### src/rtl/serial_rx_param.sv
// Parametrised serial receiver: mid-bit sampling, configurable parity/stop bits,
// false-start rejection, framing-error recovery and a valid/ready holding register.
module serial_rx_param #(
   parameter int DATA_BITS    = 8,
   parameter int PARITY_MODE  = 1,
   parameter int STOP_BITS    = 1,
   parameter int CLKS_PER_BIT = 1,
   parameter int DROP_BAD     = 0
) (
   input  logic                 clk,
   input  logic                 rst,
   input  logic                 i_data,
   input  logic                 i_ready,
   output logic [DATA_BITS-1:0] o_data,
   output logic                 o_valid,
   output logic                 o_parity_err,
   output logic                 o_frame_err,
   output logic                 o_overrun,
   output logic                 o_busy
);

   localparam int TW = (CLKS_PER_BIT > 1) ? $clog2(CLKS_PER_BIT) : 1;
   localparam int CW = $clog2(DATA_BITS);

   localparam logic [TW-1:0] T_FULL    = TW'(CLKS_PER_BIT - 1);
   localparam logic [TW-1:0] T_HALF    = (CLKS_PER_BIT > 1) ? TW'(CLKS_PER_BIT / 2 - 1) : '0;
   localparam logic [CW-1:0] LAST_DATA = CW'(DATA_BITS - 1);
   localparam logic [CW-1:0] LAST_STOP = CW'(STOP_BITS - 1);
   localparam bit            KEEP_BAD  = (DROP_BAD == 0);
   localparam bit            HAS_PAR   = (PARITY_MODE != 0);
   localparam bit            ODD_PAR   = (PARITY_MODE == 1);

   // Valid/ready: a word transfers on any rising edge where o_valid=1 and i_ready=1;
   // o_data is stable while o_valid=1 and i_ready=0.

   typedef enum logic [2:0] {
      S_IDLE,
      S_START,
      S_DATA,
      S_PARITY,
      S_STOP,
      S_WAIT_IDLE
   } state_t;

   state_t               state;
   state_t               state_next;

   logic [TW-1:0]        timer;
   logic [CW-1:0]        bit_cnt;
   logic [DATA_BITS-1:0] shift_reg;
   logic                 par_err_q;
   logic                 stop_err_q;

   logic                 tick;
   logic                 commit;
   logic                 par_bad;
   logic                 bad_frame;
   logic                 want_load;
   logic                 can_load;

   assign tick = (timer == '0);

   // State register
   always_ff @(posedge clk) begin
      if (rst) begin
         state <= S_IDLE;
      end else begin
         state <= state_next;
      end
   end

   // Next-state logic
   always_comb begin
      state_next = state;
      case (state)
         S_IDLE: begin
            if (!i_data) begin
               state_next = (CLKS_PER_BIT == 1) ? S_DATA : S_START;
            end
         end
         S_START: begin
            if (tick) begin
               state_next = i_data ? S_IDLE : S_DATA;
            end
         end
         S_DATA: begin
            if (tick && (bit_cnt == LAST_DATA)) begin
               state_next = HAS_PAR ? S_PARITY : S_STOP;
            end
         end
         S_PARITY: begin
            if (tick) begin
               state_next = S_STOP;
            end
         end
         S_STOP: begin
            if (tick && (bit_cnt == LAST_STOP)) begin
               // A low final stop bit may be a break; wait for the line to go idle.
               state_next = i_data ? S_IDLE : S_WAIT_IDLE;
            end
         end
         S_WAIT_IDLE: begin
            if (i_data) begin
               state_next = S_IDLE;
            end
         end
         default: state_next = S_IDLE;
      endcase
   end

   // Output/decode logic
   always_comb begin
      o_busy    = (state != S_IDLE);
      commit    = (state == S_STOP) && tick && (bit_cnt == LAST_STOP);
      par_bad   = ODD_PAR ? ~(^shift_reg ^ i_data) : (^shift_reg ^ i_data);
      bad_frame = par_err_q | stop_err_q | ~i_data;
      want_load = KEEP_BAD | ~bad_frame;
      can_load  = ~o_valid | i_ready;
   end

   // Bit timer, bit counter, shifter and per-frame error accumulators
   always_ff @(posedge clk) begin
      if (rst) begin
         timer      <= '0;
         bit_cnt    <= '0;
         shift_reg  <= '0;
         par_err_q  <= 1'b0;
         stop_err_q <= 1'b0;
      end else begin
         case (state)
            S_IDLE: begin
               if (!i_data) begin
                  timer      <= T_HALF;
                  bit_cnt    <= '0;
                  par_err_q  <= 1'b0;
                  stop_err_q <= 1'b0;
               end
            end
            S_START, S_DATA, S_PARITY, S_STOP: begin
               timer <= tick ? T_FULL : timer - 1'b1;
            end
            default: ;
         endcase

         if (tick) begin
            case (state)
               S_DATA: begin
                  shift_reg <= {i_data, shift_reg[DATA_BITS-1:1]};
                  bit_cnt   <= (bit_cnt == LAST_DATA) ? '0 : bit_cnt + 1'b1;
               end
               S_PARITY: begin
                  par_err_q <= par_bad;
               end
               S_STOP: begin
                  bit_cnt <= bit_cnt + 1'b1;
                  if (!i_data) begin
                     stop_err_q <= 1'b1;
                  end
               end
               default: ;
            endcase
         end
      end
   end

   // Holding register and one-cycle status pulses
   always_ff @(posedge clk) begin
      if (rst) begin
         o_data       <= '0;
         o_valid      <= 1'b0;
         o_parity_err <= 1'b0;
         o_frame_err  <= 1'b0;
         o_overrun    <= 1'b0;
      end else begin
         o_parity_err <= commit & par_err_q;
         o_frame_err  <= commit & (stop_err_q | ~i_data);
         o_overrun    <= commit & want_load & ~can_load;
         if (commit && want_load && can_load) begin
            o_data  <= shift_reg;
            o_valid <= 1'b1;
         end else if (o_valid && i_ready) begin
            o_valid <= 1'b0;
         end
      end
   end

endmodule

### config.mk
export PLATFORM = asap7
export DESIGN_NAME = serial_rx_param
export DESIGN_NICKNAME = d
export VERILOG_FILES = /design/src/rtl/serial_rx_param.sv
export SDC_FILE = /design/constraint.sdc
export NUM_CORES = 1
export LEC_CHECK = 0
export BUFFER_PORTS_ARGS = -buffer_cell BUFx2_ASAP7_75t_R
export CAP_MARGIN = 5
export CELL_PAD_IN_SITES_DETAIL_PLACEMENT = 1
export CELL_PAD_IN_SITES_GLOBAL_PLACEMENT = 2
export CORE_ASPECT_RATIO = 1.2
export CORE_MARGIN = 1
export CORE_UTILIZATION = 38
export CORNER = TC
export DETAILED_ROUTE_END_ITERATION = 8
export GPL_TIMING_DRIVEN = 1
export PLACE_DENSITY_LB_ADDON = 0.08
export SETUP_SLACK_MARGIN = 15.0
export SLEW_MARGIN = 20
export SYNTH_ARGS = -nofsm -noshare
export SYNTH_HDL_FRONTEND = slang
export SYNTH_SLANG_ARGS = --single-unit
### constraint.sdc
# times in ps, capacitances in fF
create_clock -name clk -period 285 [get_ports clk]
set_input_delay 28.5 -clock clk [delete_from_list [all_inputs] [get_ports clk]]
set_output_delay 28.5 -clock clk [all_outputs]
set_load 5 [all_outputs]
==> metrics.yaml, run 1 <==
power:
  peakVddDrop_v: 0.00245
  power_w: 0.000285
  p_leak_nw: 19.1
  powerDensity_nw_per_um2: 12600
detailed_routing:
  routed_wl_um: 324
  m4_wirelength_um: 9
  vias: 1243
  drtIter0Drc: 29
  wl_per_cell_um: 1.45
  wl_m2_um: 143
  drt-pass1-iter-count: 2
  wl_m3_um: 158
  vias_per_cell: 5.55
  ant_nets: 0
  drc_errors: 0
synth:
  synth_fa_ha_area_frac: 0
  yosysTopAreaCellShare: 0.409
  synth-seq-cells: 28
  syn_nets: 154
  synthesis.area_um2: 19.9
  synth_area_leader_cell: "DFFHQNx1"
  synth-compound-area-share: 0.193
  synth_flop_cell: "DFFHQNx1"
  synthSimpleGateAreaFrac: 0.225
  synthTopCellsByArea: "DFFHQNx1, OA211x2, NAND2x1, INVx1, XNOR2x2"
  syn_inst: 150
  synth-async-reset-ratio: 0
  synth_most_common_cell: "DFFHQNx1"
  syn_avg_cell_area_um2: 0.133
  ys.warnings.count: 1
  ys_types: 27
  synth_xor_area_frac: 0.0724
  seq_area_frac_synth: 0.409
  synth_commonest_cells: "DFFHQNx1, INVx1, NAND2x1"
  synth_comb_area_leader: "simple AND/OR/NAND/NOR gates"
critical_path:
  worstReg2RegStart: "state[2]"
  reg2reg_slack_ps: 30
  critPathCapture: "state[0]"
  worst-endpoint-required_ps: 326
  startpoint: "state[2]"
  critPathCaptureType: "flop"
  r2r_end: "state[0]"
  path_max_fanout: 10
  startpoint_type: "flop"
  critPathKind: "flop to flop"
  reg2reg_depth: 4
  crit_arrival_ps: 296
sta:
  fin_crit_ps: 255
  timing.final.crit_share: 0.894
  skew_ps: 6.12
  rsz0062_at_grt: "no"
  tightest_slew_ps: 99.9
  setup_tns_ps: 0
  fmax_mhz: 3930
  holdWs_ps: 9.25
  relSlewSlack: 0.688
  hold_violations: 0
  setup_viol: 0
  drv_slew: 0
global_routing:
  grt_pass1_wl_um: 544
  grt_use_total: 0.0491
  grt_remaining_overflow: 0
  grt_start_max_net_pins: 19
  grt_pass1_vias: 1215
place:
  dp_hpwl_um: 252
  gp_congestion: 0.494
  dp.cells: 216
  io_buffers: 16
floorplan:
  fp.coreArea_um2: 51.2
  initial_core_util: 0.390
  die_h_um: 9.94
  die_x_um: 8.61
  dieArea_um2: 85.6
  ios: 17
  rows: 29
clock_tree:
  insertion_delay_ps: 54
  tritoncts: "done"
  clockBufferDepth: 2
  cts-buffers-inserted: 3
  cts_max_level: 1
  postCtsResizedCells: 0
  clockRootBuffer: "BUFx2"
  cts.sinks: 28
  clk_transition_reported_paths_ps: 49
finish:
  antenna_cells: 0
  stdcell_count: 224
  area_delta_synth_final_pct: 13.5
  layout-drive-gt1-share: 0.380
  nets: 171
  fill_cells: 345
run:
  cap_violations: 0
worst_hold_path:
  hold_class: "input port to flop"
  min_path_cells: 3
outcome:
  status: "complete, no violations"
cells by family after synthesis:
| logic type | Yosys count |
|---|---|
| xor+xnor | 9 |
| buf+inv | 34 |
| flops | 28 |
| simple gates | 46 |
| compound gates | 33 |
cell usage in the layout (no fill, tap or decap), types with 3 or more instances in the layout:
cell      count
AND3x1        6
AOI21x1       3
BUFx2        23
DFFHQNx1     28
INVx1        23
NAND2x1      19
NOR2x1        5
OA211x2      17
OA21x2        4
OAI21x1       6
OR2x2         3
OR3x1         6
XNOR2x2       6
XOR2x2        3
final cells by class:
type                            count  area [um^2]  share of cell area
Clock buffer                        3        0.219             0.00966
Tap cell                           58         1.69              0.0747
Inverter                           24         1.08              0.0476
Sequential cell                    28         8.16               0.361
Multi-Input combinational cell     88         9.78               0.432
Clock inverter                      1       0.0729             0.00322
Timing Repair Buffer               22         1.63              0.0721
worst max-delay path, stage by stage, from the launching register on:
cell	delay, ps
DFFHQNx1	89
INVx3	22
OR3x1	59
OA211x2	57
AOI211x1	15
per-stage QoR:
stage / worst slack, ps / instance area [um^2] / util
finish: 30.3 / 22.6 / 0.443
global route: 20.0 / 22.6 / 0.443
CTS: 30.7 / 22.6 / 0.441
detailed placement: 36.0 / 22.1 / 0.431
global placement: 38.2 / 22.1 / 0.431
floorplan: 53.2 / 19.9 / -
report_power, final:
| part | leakage [nW] | internal (W) | switching [W] | total (W) |
|---|---|---|---|---|
| combinational | 12.6 | 0.0000467 | 0.0000443 | 0.0000911 |
| sequential | 6.21 | 0.000132 | 0.0000126 | 0.000145 |
| clock | 0.281 | 0.0000126 | 0.0000370 | 0.0000496 |
| total | 19.1 | 0.000191 | 0.0000939 | 0.000285 |
repair_timing:
item | 4_1_cts | 5_1_grt
endpoints found under the hold margin | 5 | 1
hold buffers | 3 | 1
setup buffers | 0 | 0
how the worst min path moves through the flow:
stage	startpoint	to	slack (ps)
after global routing	rst	state[2]	8
after floorplan	i_ready	o_valid	47
after detailed placement	par_err_q	o_parity_err	56
after global placement	par_err_q	o_parity_err	55
final	rst	state[2]	9
after CTS	i_ready	o_overrun	0.3
per-layer routing:
metal / vias up / track usage / part of all wire
M1: 525 / - / -
M2: 667 / 0.107 / 0.44
M3: 35 / 0.0999 / 0.49
M4: 16 / 0.00995 / 0.028
M5: 0 / 0.0212 / 0.040
M6: 0 / 0 / 0
M7: - / 0 / 0
No activity file was read; power rests on OpenSTA's default activity.
==> run 2: changes to the inputs <==
- CELL_PAD_IN_SITES_DETAIL_PLACEMENT: 1 -> default
- CELL_PAD_IN_SITES_GLOBAL_PLACEMENT: 2 -> default
- CORE_UTILIZATION: 38 -> 58
==> run 2 against run 1 <==
  * First-iteration DRC count grew 14%
  * Power shrank 1.3%
  * Register-to-register slack gained 2 ps
  * Sequential power is essentially flat
  * Largest power group unchanged
==> metrics.yaml, run 2 (synthesis results as in run 1) <==
sta:
  fin_crit_ps: 254
  relSlewSlack: 0.733
  skew_ps: 5.54
  fin_ws_ps: 31.1
  timing.final.crit_share: 0.891
  setup_tns_ps: 0
  hold_violations: 0
  tightest_slew_ps: 85.5
  fmax_mhz: 3940
  drv_slew: 0
  setup_viol: 0
  rsz0062_at_grt: "no"
critical_path:
  crit_slowest_cell: "DFFHQNx1"
  critPathCaptureType: "primary output"
  crit_arrival_ps: 225
  reg2reg_depth: 4
  worst-endpoint-required_ps: 257
  cp_cell_sequence: "BUFx3, AND3x1, INVx1, BUFx2"
  worst-path-buf-inv: 3
  path_max_fanout: 7
  startpoint_type: "flop"
  cpPeakStageDelay_ps: 77
  critPathKind: "flop to primary output"
  crit_cells: 4
  cp_top_family: "flip-flops"
power:
  p_leak_nw: 19.0
  powerDensity_nw_per_um2: 12700
  power_w: 0.000281
  peakVddDrop_v: 0.00745
detailed_routing:
  drc_errors: 0
  ant_nets: 0
  routed_wl_um: 284
  drt-pass1-iter-count: 4
  drtIter0Drc: 33
  vias: 1207
  vias_per_cell: 5.72
  wl_per_cell_um: 1.35
finish:
  final_cell_mix: "DFFHQNx1, INVx1, BUFx2"
  area_delta_synth_final_pct: 11.4
  final_common_cell: "DFFHQNx1"
  nets: 170
  antenna_cells: 0
  layout-drive-gt1-share: 0.376
global_routing:
  grt_start_max_net_pins: 17
  grt_pass1_vias: 1129
  grt_use_total: 0.0610
  grt_pass1_wl_um: 474
  grt_remaining_overflow: 0
place:
  dp_hpwl_um: 223
  io_buffers: 16
  gp_congestion: 0.513
  dpl_worst_slack_ps: 36.7
floorplan:
  initial_core_util: 0.607
  die_x_um: 7.35
  ios: 17
  fp.coreArea_um2: 32.9
  die_h_um: 8.42
  rows: 23
  dieArea_um2: 61.9
worst_hold_path:
  min_path_cells: 3
  hold_class: "input port to flop"
clock_tree:
  post-cts-setup-buffer-count: 0
  insertion_delay_ps: 53
  cts_max_level: 1
  clockRootBuffer: "BUFx2"
  clk_transition_reported_paths_ps: 46
  tritoncts: "done"
  clockBufferDepth: 2
  cts.sinks: 28
  cts-buffers-inserted: 3
outcome:
  status: "complete, no violations"
run:
  cap_violations: 0
==> run 2: final cells by class <==
| type | instances | area (um^2) |
|---|---|---|
| inverters | 24 | 1.08 |
| clock inverters | 1 | 0.0729 |
| well taps | 46 | 1.34 |
| flip-flops and latches | 28 | 8.16 |
| fillers | 168 | 10.6 |
| multi-input cells | 88 | 9.78 |
| clock buffers | 3 | 0.219 |
| repair buffers | 21 | 1.56 |
==> run 2: final timing paths <==
check / start / to / slack (ps)
min reg2reg: par_err_q / o_parity_err / 54
max: state[0] / o_busy / 31
min: rst / o_valid / 9
max reg2reg: state[2] / state[0] / 32
==> run 2: metrics by stage <==
step | util | cells | instance area (um^2) | hold slack [ps]
final | 0.676 | 211 | 22.2 | 8.79
after global routing | 0.676 | 211 | 22.2 | 6.33
after CTS | 0.674 | 210 | 22.1 | 0.0280
after detailed placement | 0.661 | 204 | 21.7 | 55.3
after global placement | 0.661 | 204 | 21.7 | 54.9
after floorplan | - | 150 | 19.9 | 47.3
==> run 2: per-layer routing <==
metal | GRT usage | vias to the layer above | part of all wire | wire length (um)
M7 | 0 | - | 0 | 0
M6 | 0 | 0 | 0 | 0
M5 | 0.0230 | 0 | 0.035 | 10
M4 | 0.0161 | 12 | 0.056 | 16
M3 | 0.126 | 43 | 0.51 | 144
M2 | 0.132 | 629 | 0.39 | 112
M1 | - | 523 | - | -
==> run 2: report_power, final <==
part	internal, W	switching, W
clock network	0.0000125	0.0000347
logic	0.0000466	0.0000424
registers	0.000132	0.0000132
==> run 2: what timing repair did <==
item	4_1_cts	5_1_grt
resized for setup	0	0
hold buffers	2	1
endpoints found under the hold margin	5	1
==> run 2: tightest hold or removal path: stages <==
cell,delay [ps]
BUFx2,13
BUFx2,28
OAI21x1,11
==> run 3: changes to the inputs <==
- CORE_UTILIZATION: 58 -> 30
==> run 3 against run 2 <==
  * Die area grew 67%
  * Maximum frequency shrank 1.7%
  * Global-route usage fell by 1.9 points
  * Setup slack got worse by 4.3 ps
  * Clock power grew 4.9%
  * Routed wire length increased by 19%
  * Clock-buffer cell count unchanged
  * Critical path depth stayed put
  * Combinational power up 1%
  * Hold slack lost 0.96 ps
  * Core utilization is 32 points lower
  * Clock skew grew 0.12 ps
  * Largest power group unchanged
==> metrics.yaml, run 3 (synthesis results as in run 1) <==
outcome:
  status: "complete, no violations"
place:
  io_buffers: 16
  dp.cells: 221
  dpl_worst_slack_ps: 33.9
  dp_hpwl_um: 244
  gp_congestion: 0.486
floorplan:
  ios: 17
  die_h_um: 10.9
  dieArea_um2: 103
  initial_core_util: 0.312
  fp.coreArea_um2: 63.9
  die_x_um: 9.44
  rows: 32
sta:
  timing.final.crit_share: 0.906
  fin_crit_ps: 258
  hold_violations: 0
  skew_ps: 5.66
  relSlewSlack: 0.603
  fin_ws_ps: 26.8
  setup_tns_ps: 0
  drv_slew: 0
  fmax_mhz: 3870
  rsz0062_at_grt: "no"
  setup_viol: 0
  tightest_slew_ps: 127
detailed_routing:
  ant_nets: 0
  routed_wl_um: 338
  drc_errors: 0
  vias_per_cell: 5.48
  drtIter0Drc: 17
  wl_per_cell_um: 1.48
  vias: 1256
  drt-pass1-iter-count: 3
run:
  cap_violations: 0
critical_path:
  cpPeakStageDelay_ps: 90
  worst-path-buf-inv: 1
  startpoint_type: "flop"
  crit_arrival_ps: 301
  critPathCaptureType: "flop"
  path_max_fanout: 10
  worst-endpoint-required_ps: 328
  cp_cell_sequence: "INVx3, OR3x1, OA211x2, AOI211x1"
  cp_top_family: "flip-flops"
  critPathKind: "flop to flop"
  crit_slowest_cell: "DFFHQNx1"
finish:
  fill_cells: 306
  layout-drive-gt1-share: 0.376
  final_common_cell: "DFFHQNx1"
  nets: 170
  final_cell_mix: "DFFHQNx1, INVx1, BUFx2"
  antenna_cells: 0
  stdcell_count: 229
  area_delta_synth_final_pct: 14.0
clock_tree:
  clk_transition_reported_paths_ps: 51
  hold_buffers: 4
  postCtsResizedCells: 0
  tritoncts: "done"
  cts_max_level: 1
  post-cts-setup-buffer-count: 0
  insertion_delay_ps: 53
  cts-buffers-inserted: 3
  clockRootBuffer: "BUFx2"
  cts.sinks: 28
  clockBufferDepth: 2
power:
  p_leak_nw: 19.0
  powerDensity_nw_per_um2: 12500
  peakVddDrop_v: 0.00230
global_routing:
  grt_remaining_overflow: 0
  grt_pass1_vias: 1186
  grt_pass1_wl_um: 547
  grt_use_total: 0.0417
  grt_start_max_net_pins: 22
worst_hold_path:
  hold_class: "input port to flop"
## run 3: power by group
part / total [W] / internal (W) / switching, W
sequential: 0.000145 / 0.000132 / 0.0000132
clock: 0.0000495 / 0.0000126 / 0.0000369
combinational: 0.0000902 / 0.0000465 / 0.0000437
total: 0.000285 / 0.000191 / 0.0000939
## run 3: layout make-up
cell class / count / area (um^2) / area share
Clock buffer: 3 / 0.219 / 0.00962
Clock inverter: 1 / 0.0729 / 0.00321
Inverter: 24 / 1.08 / 0.0475
Multi-Input combinational cell: 88 / 9.78 / 0.430
Sequential cell: 28 / 8.16 / 0.359
Tap cell: 64 / 1.87 / 0.0821
Timing Repair Buffer: 21 / 1.55 / 0.0680
## run 3: through the flow
stage	hold slack [ps]	cell area, um^2	total power [W]	util
after floorplan	47.3	19.9	0.000233	-
after global placement	55.0	22.1	0.000240	0.346
after detailed placement	54.8	22.1	0.000240	0.346
after CTS	5.90	22.7	0.000288	0.356
after global routing	6.81	22.7	0.000295	0.356
final	7.83	22.7	0.000285	0.356
## run 3: layer usage
| layer | global-route usage | wire length [um] | share of wire |
|---|---|---|---|
| M5 | 0.0137 | 9 | 0.027 |
| M7 | 0 | 0 | 0 |
| M2 | 0.0890 | 133 | 0.39 |
| M3 | 0.0859 | 174 | 0.51 |
| M4 | 0.0140 | 21 | 0.062 |
| M6 | 0 | 0 | 0 |
## run 3: path summary, 6_finish.rpt
kind	startpoint	end	slack (ps)	cells after the start
min reg2reg	par_err_q	o_parity_err	55	1
max	state[2]	state[0]	27	4
min	rst	state[2]	8	3
max reg2reg	state[2]	state[0]	27	4
## run 3: worst reg2reg max path, delay by kind of cell (launching register included)
kind / cells / stage delay [ps]
buffers and inverters: 1 / 24
AO/OA/AOI/OAI: 2 / 74
AND/OR/NAND/NOR: 1 / 60
flip-flops: 1 / 90
